**config.mk**
```make
export PLATFORM = ihp-sg13g2
export DESIGN_NAME = vending_controller
export DESIGN_NICKNAME = d
export VERILOG_FILES = /design/src/rtl/vending_controller.sv
export SDC_FILE = /design/constraint.sdc
export NUM_CORES = 1
export LEC_CHECK = 0
export BUFFER_PORTS_ARGS = -buffer_cell sg13g2_buf_2
export CORE_MARGIN = 22
export CORE_UTILIZATION = 48
export CTS_CLUSTER_DIAMETER = 200
export DETAILED_ROUTE_END_ITERATION = 8
export GPL_ROUTABILITY_DRIVEN = 0
export PLACE_DENSITY = 0.77
export SLEW_MARGIN = 20
export SYNTH_ARGS = -nofsm -noshare
export SYNTH_HDL_FRONTEND = slang
export SYNTH_SLANG_ARGS = --single-unit
```
**constraint.sdc**
```tcl
create_clock -name clk -period 0.99 [get_ports clk]
set_input_delay 0.099 -clock clk [delete_from_list [all_inputs] [get_ports clk]]
set_output_delay 0.099 -clock clk [all_outputs]
set_load 0.05 [all_outputs]
```
**src/rtl/vending_controller.sv**
```systemverilog
// rtl/vending_controller.sv - vending transaction sequencer: credit, selection, calculator strobe, vend and change payout
//
// Ports:
//   clk, reset                      clock and synchronous active-high reset
//   coin_valid, coin_value          coin insertion strobe and code (0=1, 1=2, 2=5, 3=10 units)
//   select_valid, select_id         product selection strobe and index
//   cancel                          refund request
//   coin_reject, insufficient       one-cycle refusal pulses
//   current_amount, product_price   operands for the change calculator, valid with calculate
//   calculate                       one-cycle calculator strobe
//   change_amount, valid_transaction  registered calculator result
//   vend_valid, vend_id             product release pulse and index
//   change_coin_valid/value/ack     change payout handshake, one coin per transfer
//   credit, busy                    accumulated credit; high outside IDLE

module vending_controller #(
    parameter logic [4:0] PRICE_0 = 5'd7,
    parameter logic [4:0] PRICE_1 = 5'd12,
    parameter logic [4:0] PRICE_2 = 5'd15,
    parameter logic [4:0] PRICE_3 = 5'd20
) (
    input  logic       clk,
    input  logic       reset,
    input  logic       coin_valid,
    input  logic [1:0] coin_value,
    input  logic       select_valid,
    input  logic [1:0] select_id,
    input  logic       cancel,
    output logic       coin_reject,
    output logic       insufficient,
    output logic [4:0] current_amount,
    output logic [4:0] product_price,
    output logic       calculate,
    input  logic [4:0] change_amount,
    input  logic       valid_transaction,
    output logic       vend_valid,
    output logic [1:0] vend_id,
    output logic       change_coin_valid,
    output logic [1:0] change_coin_value,
    input  logic       change_coin_ack,
    output logic [4:0] credit,
    output logic       busy
);

    typedef enum logic [1:0] {IDLE, CALC, WAIT, CHANGE} state_t;

    state_t     state;
    state_t     state_next;

    logic [4:0] remaining;
    logic [4:0] price_q;
    logic [1:0] id_q;
    logic       is_cancel_q;

    logic [4:0] coin_units;
    logic [5:0] credit_sum;
    logic [4:0] select_price;
    logic [1:0] greedy_code;
    logic [4:0] greedy_units;

    always_comb begin
        coin_units = 5'd1;
        case (coin_value)
            2'd0: coin_units = 5'd1;
            2'd1: coin_units = 5'd2;
            2'd2: coin_units = 5'd5;
            2'd3: coin_units = 5'd10;
            default: coin_units = 5'd1;
        endcase
    end

    // Sum checked one bit wider so an overflowing coin is refused, not wrapped.
    assign credit_sum = {1'b0, credit} + {1'b0, coin_units};

    always_comb begin
        select_price = PRICE_0;
        case (select_id)
            2'd0: select_price = PRICE_0;
            2'd1: select_price = PRICE_1;
            2'd2: select_price = PRICE_2;
            2'd3: select_price = PRICE_3;
            default: select_price = PRICE_0;
        endcase
    end

    // Largest coin not exceeding what is still owed; stable while remaining is.
    always_comb begin
        greedy_code  = 2'd0;
        greedy_units = 5'd1;
        if (remaining >= 5'd10) begin
            greedy_code  = 2'd3;
            greedy_units = 5'd10;
        end else if (remaining >= 5'd5) begin
            greedy_code  = 2'd2;
            greedy_units = 5'd5;
        end else if (remaining >= 5'd2) begin
            greedy_code  = 2'd1;
            greedy_units = 5'd2;
        end
    end

    always_ff @(posedge clk) begin
        if (reset) begin
            state <= IDLE;
        end else begin
            state <= state_next;
        end
    end

    always_comb begin
        state_next        = state;
        calculate         = 1'b0;
        current_amount    = 5'd0;
        product_price     = 5'd0;
        change_coin_valid = 1'b0;
        change_coin_value = 2'd0;
        busy              = (state != IDLE);
        case (state)
            IDLE: begin
                // A coin in the same cycle wins over a selection, but not over cancel.
                if (cancel || (select_valid && !coin_valid)) begin
                    state_next = CALC;
                end
            end
            CALC: begin
                calculate      = 1'b1;
                current_amount = credit;
                product_price  = price_q;
                state_next     = WAIT;
            end
            WAIT: begin
                state_next = (change_amount != 5'd0) ? CHANGE : IDLE;
            end
            CHANGE: begin
                change_coin_valid = 1'b1;
                change_coin_value = greedy_code;
                if (change_coin_ack && (remaining == greedy_units)) begin
                    state_next = IDLE;
                end
            end
            default: state_next = IDLE;
        endcase
    end

    always_ff @(posedge clk) begin
        if (reset) begin
            credit       <= 5'd0;
            remaining    <= 5'd0;
            price_q      <= 5'd0;
            id_q         <= 2'd0;
            is_cancel_q  <= 1'b0;
            coin_reject  <= 1'b0;
            insufficient <= 1'b0;
            vend_valid   <= 1'b0;
            vend_id      <= 2'd0;
        end else begin
            coin_reject  <= 1'b0;
            insufficient <= 1'b0;
            vend_valid   <= 1'b0;
            vend_id      <= 2'd0;
            case (state)
                IDLE: begin
                    if (coin_valid) begin
                        if (!cancel && !credit_sum[5]) begin
                            credit <= credit_sum[4:0];
                        end else begin
                            coin_reject <= 1'b1;
                        end
                    end
                    if (cancel) begin
                        price_q     <= 5'd0;
                        id_q        <= 2'd0;
                        is_cancel_q <= 1'b1;
                    end else if (select_valid && !coin_valid) begin
                        price_q     <= select_price;
                        id_q        <= select_id;
                        is_cancel_q <= 1'b0;
                    end
                end
                WAIT: begin
                    remaining <= change_amount;
                    credit    <= 5'd0;
                    if (valid_transaction) begin
                        vend_valid <= 1'b1;
                        vend_id    <= id_q;
                    end else if (!is_cancel_q) begin
                        insufficient <= 1'b1;
                    end
                end
                CHANGE: begin
                    if (change_coin_ack) begin
                        remaining <= remaining - greedy_units;
                    end
                end
                default: ;
            endcase
        end
    end

endmodule

```
==> reports/metrics.csv, run 1 <==
stage,metric,value,unit
yosys,avgSynthCellArea,14.06,um2
clocking,clk_pin_slew_worst_paths,0.05,ns
timing,rsz0062_at_grt,yes,
worst_setup_path,timing.rr.start,credit[2],
floorplanning,start_util,48.90,%
worst_setup_path,rrSetupSlack,-0.06,ns
finish,fillers,260,
clocking,clock-sinks,24,
clocking,cts-root-buf,buf_4,
clocking,htreeDepth,2,
worst_setup_path,crit_start,credit[2],
timing,finalMaxSlewViolations,0,
grt,antenna_found_initial,0,
power,ir_worst_vdd,0.004978,V
timing,hold_viol,0,
detailed_routing,drt_iter0_markers,101,
yosys,yosys_warnings,1,
worst_setup_path,end_kind,flop,
detailed_routing,vias,1496,
floorplanning,die_w,116.8,um
power,p_total,0.002383,W
yosys,synth_cells,181,
detailed_routing,viasPerCell,5.324,
timing,period_share,106.0,%
floorplanning,tap_cells,0,
finish,n_antenna_cell,0,
yosys,netlist_top_cells_count,"24 x dfrbpq_1, 24 x nor2_1, 21 x o21ai_1, 18 x a21oi_1, 16 x inv_1",
placement,port-buffer-count,40,
grt,overflow,0,
timing,setup_viol,4,
yosys,synth_cell_types,25,
grt,grt_pass1_wl,8712,um
detailed_routing,drcViolationCount,0,
timing,max-slew-margin-rel,92.43,%
timing,fin_crit,1.050,ns
clocking,clockBufferDepth,2,
flow_run,maxCapViolations,0,
timing,clock_skew,0.004426,ns
timing,worst_pin_slew,0.1898,ns
yosys,yosys.area.top_type,dfrbpq_1,
worst_setup_path,slowest_delay,0.20,ns
clocking,cts_tree,built,
worst_setup_path,critPathRequiredTime,1.06,ns
yosys,yosysTopAreaCellShare,46.19,%
power,power_leakage,119.9,nW
floorplanning,die_h,116.8,um
worst_setup_path,path_cells,or2_1 > a221oi_1 > o21ai_1 > buf_2 > or3_1 > a21oi_2,
timing,max_freq,952.7,MHz
worst_setup_path,critPathKind,flop to flop,
finish,syn_to_final_growth,43.76,%
timing,drv_fanout,0,
status,violations,negative setup slack,
yosys,synthFlopType,dfrbpq_1,
timing,layout_setup_ws,-0.05965,ns
worst_setup_path,crit_slowest_cell,dfrbpq_2,
finish,layout-drive-gt1-share,27.40,%
power,powerDensity,651.0,nW/um2
finish,stdcell_count,281,
detailed_routing,wl_metal2,3077,um
floorplanning,ios,41,
worst_setup_path,arrival,1.12,ns
floorplanning,num_rows,19,
placement,post-place-cells,260,
worst_setup_path,cp_max_fo,6,
grt,grt_usage,5.613,%
status,status,"finished, violations left",
detailed_routing,dr_wl_metal4,149,um
finish,finish.net_count,296,
floorplanning,die_area,13650,um2
yosys,synth-seq-cells,24,
yosys,yosysSeqAreaShare,46.19,%
yosys,syn-cell-area,2546,um2
min_path,hold_class,input pin to flop,
detailed_routing,dr_wl_metal3,2428,um
detailed_routing,final_antenna_net_count,0,
detailed_routing,firstDrtPassIters,4,
min_path,holdCritStartpoint,valid_transaction,
yosys,synthTopCellsByArea,"dfrbpq_1 46%, o21ai_1 7.5%, nor2_1 6.8%, a21oi_1 6.4%, and2_1 3.6%",
grt,grt_max_degree,9,
worst_setup_path,cp-start-kind,flop,
detailed_routing,wl_per_cell,20.12,um
floorplanning,core,5206,um2
grt,grt_pass1_vias,1484,
clocking,postCtsHoldBufs,0,
placement,hpwl,4321,um
clocking,cts_made_buffers,5,
detailed_routing,wirelength,5655,um
clocking,clock_latency,0.19,ns
[timing repair]
item,CTS,global route
setup endpoints to repair,16,28
pin swaps,1,14
setup buffers,5,8
gates resized for setup,13,25
[area by class of cell]
cell class | count | area (um2) | area share [%]
Multi-Input combinational cell | 130 | 1263 | 34.51
Sequential cell | 24 | 1194 | 32.62
Timing Repair Buffer | 79 | 838.3 | 22.91
Tie cell | 24 | 174.2 | 4.760
Inverter | 16 | 96.16 | 2.628
Clock buffer | 8 | 94.35 | 2.578
[sequential cells by signal (all words and copies together) (netlist names)]
signal and cells:
coin_reject 1, id_q 2, vend_id 2, credit 5, vend_valid 1, state 2, price_q 4, remaining 5
is_cancel_q 1, insufficient 1
[report_power, final]
part / internal [W] / total, W / switching, W
Combinational: 0.000213 / 0.000510 / 0.000298
Clock: 0.000220 / 0.000425 / 0.000205
Sequential: 0.00140 / 0.00145 / 0.0000435
Total: 0.00184 / 0.00238 / 0.000546
[logic make-up (layout without fill, tap and decap cells)]
group / Yosys count / after routing / synth area share (%)
muxes: 2 / 2 / 1.426
buffers and inverters: 26 / 103 / 6.344
other: 1 / 24 / 0.2851
AOI/OAI and AO/OA: 45 / 45 / 16.96
DFF: 24 / 24 / 46.19
and+or+nand+nor: 82 / 82 / 28.23
xor gates and xnor gates: 1 / 1 / 0.5702
[worst max-delay path, delay by kind of cell (launching register included)]
| family | cells | cell delay [ns] |
|---|---|---|
| compound gates | 3 | 0.36 |
| buf+inv | 1 | 0.12 |
| flops | 1 | 0.20 |
| simple gates | 2 | 0.25 |
[metal layers]
metal	vias up	share of wire [%]	GRT usage [%]
Metal4	0	2.6	0
Metal3	35	43	8.586
Metal1	810	-	-
Metal5	-	0	0
Metal2	651	54	14.64
[worst paths after layout]
check / to / depth (start not counted)
setup / recovery: credit[1] / 6
hold / removal: insufficient / 2
setup reg to reg: credit[1] / 6
hold reg to reg: insufficient / 1
[through the flow]
stage               utilization [%]  worst slack [ns]  hold slack, ns  setup TNS (ns)  instance area [um2]
finish                        70.30          -0.05965         0.03900         -0.1723                 3660
global route                  70.30           -0.1304         0.03403          -1.290                 3660
CTS                           66.26          -0.01192         0.03250        -0.01994                 3449
detailed placement            62.43         -0.007656          0.2348       -0.007656                 3250
global placement              62.43           0.01490          0.2338               0                 3250
floorplan                         -           -0.1145          0.1604         -0.4143                 2805
[cells in the final DEF (no fill, tap or decap)]
master	n
a22oi_1	2
o21ai_1	21
nor2b_1	4
a21oi_1	15
tiehi	24
nor4_2	2
a221oi_1	3
and4_2	1
dfrbpq_2	10
a21o_1	1
dfrbpq_1	14
buf_4	9
nand3_1	4
nor2b_2	1
nor2_2	5
a21oi_2	3
nor2_1	19
and3_1	1
nand2_1	9
or3_1	3
and2_2	1
and2_1	9
inv_2	2
or2_1	5
nand4_1	2
mux2_1	2
nor4_1	3
inv_4	1
nand2b_1	6
buf_2	31
xnor2_1	1
buf_1	36
inv_1	13
buf_8	11
nor3_1	7
(Power assumes the default switching activity.)
==> run 2: changes to the inputs <==
CORE_MARGIN = 17   (was 22)
SKIP_LAST_GASP = 1   (was default)
==> run 2 against run 1 <==
  * Hold slack better by 0.017 ns
  * Sequential share of layout area decreased by 0.099 points
  * Critical endpoint unchanged
  * Clock skew about the same
  * The flow still finishes with violations (negative setup slack)
==> reports/metrics.csv, run 2 (synthesized netlist as in run 1, its figures left out) <==
stage,metric,value,unit,change
worst_setup_path,end_kind,flop,,
clocking,clock_latency,0.19,ns,about the same
finish,fillers,235,,-9.6%
worst_setup_path,slowest_delay,0.20,ns,about the same
worst_setup_path,critPathBufInv,1,,unchanged
detailed_routing,drcViolationCount,0,,unchanged
timing,drv_fanout,0,,unchanged
flow_run,maxCapViolations,0,,unchanged
power,p_int,0.001849,W,+0.69%
grt,grt_usage,6.937,%,+1.3 points
grt,grt_pass1_vias,1459,,-1.7%
floorplanning,tap_cells,0,,unchanged
clocking,cts_tree,built,,
detailed_routing,vias,1516,,+1.3%
detailed_routing,final_antenna_net_count,0,,unchanged
finish,syn_to_final_growth,43.76,%,unchanged
grt,grt_max_degree,9,,unchanged
timing,worst_pin_slew,0.2257,ns,+0.03591 ns
clocking,cts-root-buf,buf_4,,
floorplanning,start_util,51.62,%,+2.7 points
power,p_clk_share,18.0,%,+0.2 points
min_path,hold_class,input pin to flop,,
grt,antenna_found_initial,0,,unchanged
floorplanning,die_h,106.8,um,-8.6%
power,powerDensity,657.4,nW/um2,+0.99%
timing,fin_crit,1.044,ns,-0.005691 ns
placement,hpwl,4262,um,-1.4%
grt,grt_pass1_wl,8762,um,+0.57%
floorplanning,num_rows,18,,-1
worst_setup_path,crit_slowest_cell,dfrbpq_2,,
worst_setup_path,cp.depth,6,,unchanged
finish,n_antenna_cell,0,,unchanged
timing,layout_setup_ws,-0.05396,ns,+0.005691 ns
clocking,clockBufferDepth,2,,unchanged
floorplanning,die_area,11410,um2,-16%
timing,finalMaxSlewViolations,0,,unchanged
timing,period_share,105.5,%,-0.57 points
finish,final_cell_mix,"34 x buf_2, 31 x buf_1, 24 x tiehi, 21 x o21ai_1, 18 x nor2_1",,
worst_setup_path,cp-start-kind,flop,,
worst_setup_path,critPathKind,flop to flop,,
worst_setup_path,critPathRequiredTime,1.05,ns,about the same
detailed_routing,drt_iter0_markers,126,,+25%
status,violations,negative setup slack,,
grt,overflow,0,,unchanged
floorplanning,core,4932,um2,-5.3%
clocking,clk_pin_slew_worst_paths,0.05,ns,about the same
detailed_routing,wl_per_cell,20.10,um,-0.14%
min_path,min_path_cells,2,,unchanged
finish,reg_top3,"credit: 5 flops, remaining: 5 flops, price_q: 4 flops",,
finish,fin_util,74.21,%,+3.9 points
timing,max_freq,957.9,MHz,+0.55%
power,combPwrFrac,22.2,%,+0.8 points
placement,port-buffer-count,40,,unchanged
power,p_sw,0.0005567,W,+2.0%
detailed_routing,firstDrtPassIters,4,,unchanged
timing,hold_viol,0,,unchanged
floorplanning,ios,41,,unchanged
worst_setup_path,rr_worst_depth,6,,unchanged
worst_setup_path,arrival,1.11,ns,about the same
timing,max-slew-margin-rel,91.00,%,-1.4 points
finish,layout_commonest_cell,buf_2,,
clocking,htreeDepth,2,,unchanged
floorplanning,die_w,106.8,um,-8.6%
power,power_leakage,103.5,nW,-14%
timing,setup_viol,8,,+4
finish,layout-drive-gt1-share,28.57,%,+1.2 points
power,p_sw_share,23.14,%,+0.23 points
finish,finish.net_count,295,,-0.34%
clocking,cts_made_buffers,5,,unchanged
clocking,clock-sinks,24,,unchanged
placement,dp_slack,-0.006955,ns,+0.0007015 ns
worst_setup_path,path_cells,or2_1 > a221oi_1 > o21ai_1 > buf_2 > or3_1 > a21oi_2,,
timing,rsz0062_at_grt,yes,,
power,ir_worst_vdd,0.006095,V,+22%
detailed_routing,viasPerCell,5.414,,+1.7%
power,p_seq_share,59.8,%,-0.9 points
detailed_routing,wirelength,5627,um,-0.50%
timing,clock_skew,0.004885,ns,+0.0004588 ns
worst_setup_path,cp_max_fo,6,,unchanged
status,status,"finished, violations left",,
worst_setup_path,path_delay_family,compound AO/OA/AOI/OAI gates,,
-- run 2: through the flow --
stage / std cells / hold WS (ns) / instance area, um2 / TNS, ns / power (W)
after global placement: 259 / 0.2398 / 3260 / 0 / 0.001898
after CTS: 274 / 0.05172 / 3484 / -0.07349 / 0.002370
after detailed placement: 259 / 0.2508 / 3260 / -0.006955 / 0.001908
after floorplan: 204 / 0.1604 / 2805 / -0.4143 / 0.001758
after global routing: 280 / 0.04654 / 3660 / -1.082 / 0.002514
final: 280 / 0.05606 / 3660 / -0.1673 / 0.002406
-- run 2: power by group through the flow --
| stage | combinational (W) | sequential, W | clock, W |
|---|---|---|---|
| floorplan | 0.000304 | 0.00145 | 0 |
| global placement | 0.000444 | 0.00145 | 0 |
| detailed placement | 0.000453 | 0.00146 | 0 |
| CTS | 0.000487 | 0.00144 | 0.000448 |
| global route | 0.000587 | 0.00144 | 0.000482 |
| finish | 0.000535 | 0.00144 | 0.000432 |
-- run 2: path summary, 6_finish.rpt --
check	from	end	slack, ns
setup / recovery	credit[2]	credit[1]	-0.05
hold / removal	valid_transaction	insufficient	0.06
setup reg to reg	credit[2]	credit[1]	-0.05
hold reg to reg	id_q[0]	vend_id[0]	0.28
-- run 2: routing by layer --
metal	track usage (%)	routed length, um
Metal3	9.743	2216
Metal4	0.2141	293
Metal2	18.97	3118
Metal5	0	0
-- run 2: final cells by class --
type	instances	area [um2]	share of cell area [%]
Timing Repair Buffer	78	843.7	23.05
Inverter	16	92.53	2.529
Multi-Input combinational cell	130	1265	34.56
Tie cell	24	174.2	4.760
Clock buffer	8	94.35	2.578
Sequential cell	24	1190	32.52
-- run 2: repair_timing --
action                                  CTS  global route
endpoints found under the hold margin     0             0
pin swaps                                 3             4
setup buffers                             7             6
resized for setup                        11            24
hold buffers                              0             0
endpoints found under the setup margin   17            28
==> run 3: changes to the inputs <==
RECOVER_POWER = 100   (was default)
==> run 3 against run 2 <==
  * The run still ends with negative setup slack unresolved
  * Fmax about the same
  * Sequential share of layout area up 0.18 points
  * First-iteration DRC count up 12%
  * Register-to-register slack about the same
  * Sequential power about the same
  * Final area down 0.55%
  * Wire length about the same
  * Global-route usage unchanged
  * Critical path depth unchanged
  * Die area unchanged
  * Critical path type unchanged
  * Highest routed layer unchanged
==> reports/metrics.csv, run 3 (synthesized netlist as in run 1, its figures left out) <==
stage,metric,value,unit,change
status,status,"finished, violations left",,
status,violations,negative setup slack,,
floorplanning,num_rows,18,,unchanged
detailed_routing,wl_metal2,3107,um,-0.35%
timing,fin_tns_setup,-0.1705,ns,-0.003276 ns
timing,max-slew-margin-rel,90.94,%,about the same
clocking,clk_pin_slew_worst_paths,0.05,ns,about the same
timing,hold_viol,0,,unchanged
clocking,htreeDepth,2,,unchanged
power,p_clk_share,18.0,%,about the same
detailed_routing,wirelength,5625,um,about the same
timing,setup_viol,8,,unchanged
timing,hold_ws,0.05563,ns,-0.0004234 ns
power,combPwrFrac,22.1,%,about the same
worst_setup_path,end_kind,flop,,
floorplanning,die_area,11410,um2,unchanged
power,power_leakage,103.4,nW,about the same
worst_setup_path,cp-start-kind,flop,,
placement,post-place-cells,259,,unchanged
finish,fillers,239,,+1.7%
grt,antenna_found_initial,0,,unchanged
timing,finalMaxSlewViolations,0,,unchanged
timing,fin_crit,1.043,ns,-0.0007210 ns
detailed_routing,firstDrtPassIters,4,,unchanged
grt,grt_max_degree,9,,unchanged
floorplanning,ios,41,,unchanged
timing,worst_pin_slew,0.2272,ns,+0.001548 ns
finish,layout_commonest_cell,buf_1,,
worst_setup_path,arrival,1.11,ns,about the same
power,p_sw,0.0005552,W,-0.28%
grt,overflow,0,,unchanged
finish,finish.net_count,295,,unchanged
grt,grt_pass1_wl,8762,um,unchanged
finish,reg_top3,"credit: 5 flops, remaining: 5 flops, price_q: 4 flops",,
power,powerDensity,659.7,nW/um2,+0.35%
finish,stdcell_count,280,,unchanged
power,p_seq_share,59.9,%,about the same
detailed_routing,final_antenna_net_count,0,,unchanged
clocking,postCtsHoldBufs,0,,unchanged
placement,port-buffer-count,40,,unchanged
detailed_routing,dr_wl_metal3,2228,um,+0.54%
detailed_routing,vias,1513,,-0.20%
timing,period_share,105.4,%,about the same
timing,rsz0062_at_grt,yes,,
detailed_routing,dr_wl_metal4,289,um,-1.4%
grt,grt_pass1_vias,1459,,unchanged
detailed_routing,drt_iter0_markers,141,,+12%
power,p_sw_share,23.12,%,about the same
detailed_routing,viasPerCell,5.404,,-0.20%
power,ir_worst_vdd,0.006024,V,-1.2%
timing,layout_setup_ws,-0.05324,ns,+0.0007210 ns
clocking,cts-root-buf,buf_4,,
finish,final_cell_mix,"40 x buf_1, 25 x buf_2, 24 x tiehi, 21 x o21ai_1, 19 x nor2_1",,
worst_setup_path,critPathKind,flop to flop,,
timing,clock_skew,0.003980,ns,-0.0009048 ns
finish,layout-drive-gt1-share,25.00,%,-3.6 points
detailed_routing,wl_per_cell,20.09,um,about the same
placement,hpwl,4262,um,unchanged
detailed_routing,drcViolationCount,0,,unchanged
flow_run,maxCapViolations,0,,unchanged
worst_setup_path,critPathRequiredTime,1.05,ns,about the same
clocking,clock_latency,0.19,ns,about the same
min_path,hold_class,input pin to flop,,
clocking,clock-sinks,24,,unchanged
grt,grt_usage,6.937,%,unchanged
worst_setup_path,cp_max_fo,6,,unchanged
floorplanning,tap_cells,0,,unchanged
finish,n_antenna_cell,0,,unchanged
timing,max_freq,958.6,MHz,about the same
timing,drv_fanout,0,,unchanged
floorplanning,die_h,106.8,um,unchanged
floorplanning,start_util,51.62,%,unchanged
clocking,clockBufferDepth,2,,unchanged
floorplanning,die_w,106.8,um,unchanged
clocking,cts_made_buffers,5,,unchanged
clocking,cts_tree,built,,
floorplanning,core,4932,um2,unchanged
power,p_int,0.001846,W,-0.17%
finish,syn_to_final_growth,42.98,%,
-- run 3: cell count changes in the layout (fill, tap and decap cells not counted) --
cell / previous run / this run
buf_1: 31 / 40
buf_2: 34 / 25
nor2_1: 18 / 19
nor2_2: 6 / 5
-- run 3: power by group through the flow --
stage / Combinational, W / Sequential (W) / Clock [W]
floorplan: 0.000304 / 0.00145 / 0
global placement: 0.000444 / 0.00145 / 0
detailed placement: 0.000453 / 0.00146 / 0
CTS: 0.000487 / 0.00144 / 0.000448
global route: 0.000584 / 0.00144 / 0.000482
finish: 0.000532 / 0.00144 / 0.000431
-- run 3: repair_timing --
action | 4_1_cts | 5_1_grt
endpoints found under the setup margin | 17 | 28
resized for setup | 11 | 24
setup buffers | 7 | 6
pin swaps | 3 | 4
-- run 3: critical path, cell delays in order (launching register included) --
cell and delay (ns):
dfrbpq_2 0.20, or2_1 0.10, a221oi_1 0.18, o21ai_1 0.11, buf_2 0.11, or3_1 0.15
a21oi_2 0.07
-- run 3: area by class of cell --
type | instances | area (um2) | share of cell area [%]
clock buffer | 8 | 94.35 | 2.592
tie | 24 | 174.2 | 4.786
sequential | 24 | 1190 | 32.70
multi-input combinational | 130 | 1261 | 34.65
inverter | 16 | 92.53 | 2.542
timing repair buffer | 78 | 827.4 | 22.73
-- run 3: routing by layer --
layer | up-vias | track usage (%) | part of all wire [%]
Metal1 | 805 | - | -
Metal2 | 659 | 18.97 | 55
Metal3 | 49 | 9.743 | 40
Metal4 | 0 | 0.2141 | 5.1
Metal5 | - | 0 | 0
-- run 3: worst paths after layout --
path,startpoint,to,slack (ns),cells past startpoint
worst max-delay path,credit[2],credit[1],-0.05,6
worst min register to register,id_q[0],vend_id[0],0.28,1
worst max register to register,credit[2],credit[1],-0.05,6
worst min-delay path,valid_transaction,insufficient,0.06,2
-- run 3: metrics by stage --
stage               total power, W  util (%)  setup WS [ns]  instance area (um2)
floorplan                 0.001758         -        -0.1145                 2805
global placement          0.001898     66.11        0.02032                 3260
detailed placement        0.001908     66.11      -0.006955                 3260
CTS                       0.002370     70.64       -0.02292                 3484
global route              0.002509     73.80        -0.1057                 3640
finish                    0.002401     73.80       -0.05324                 3640
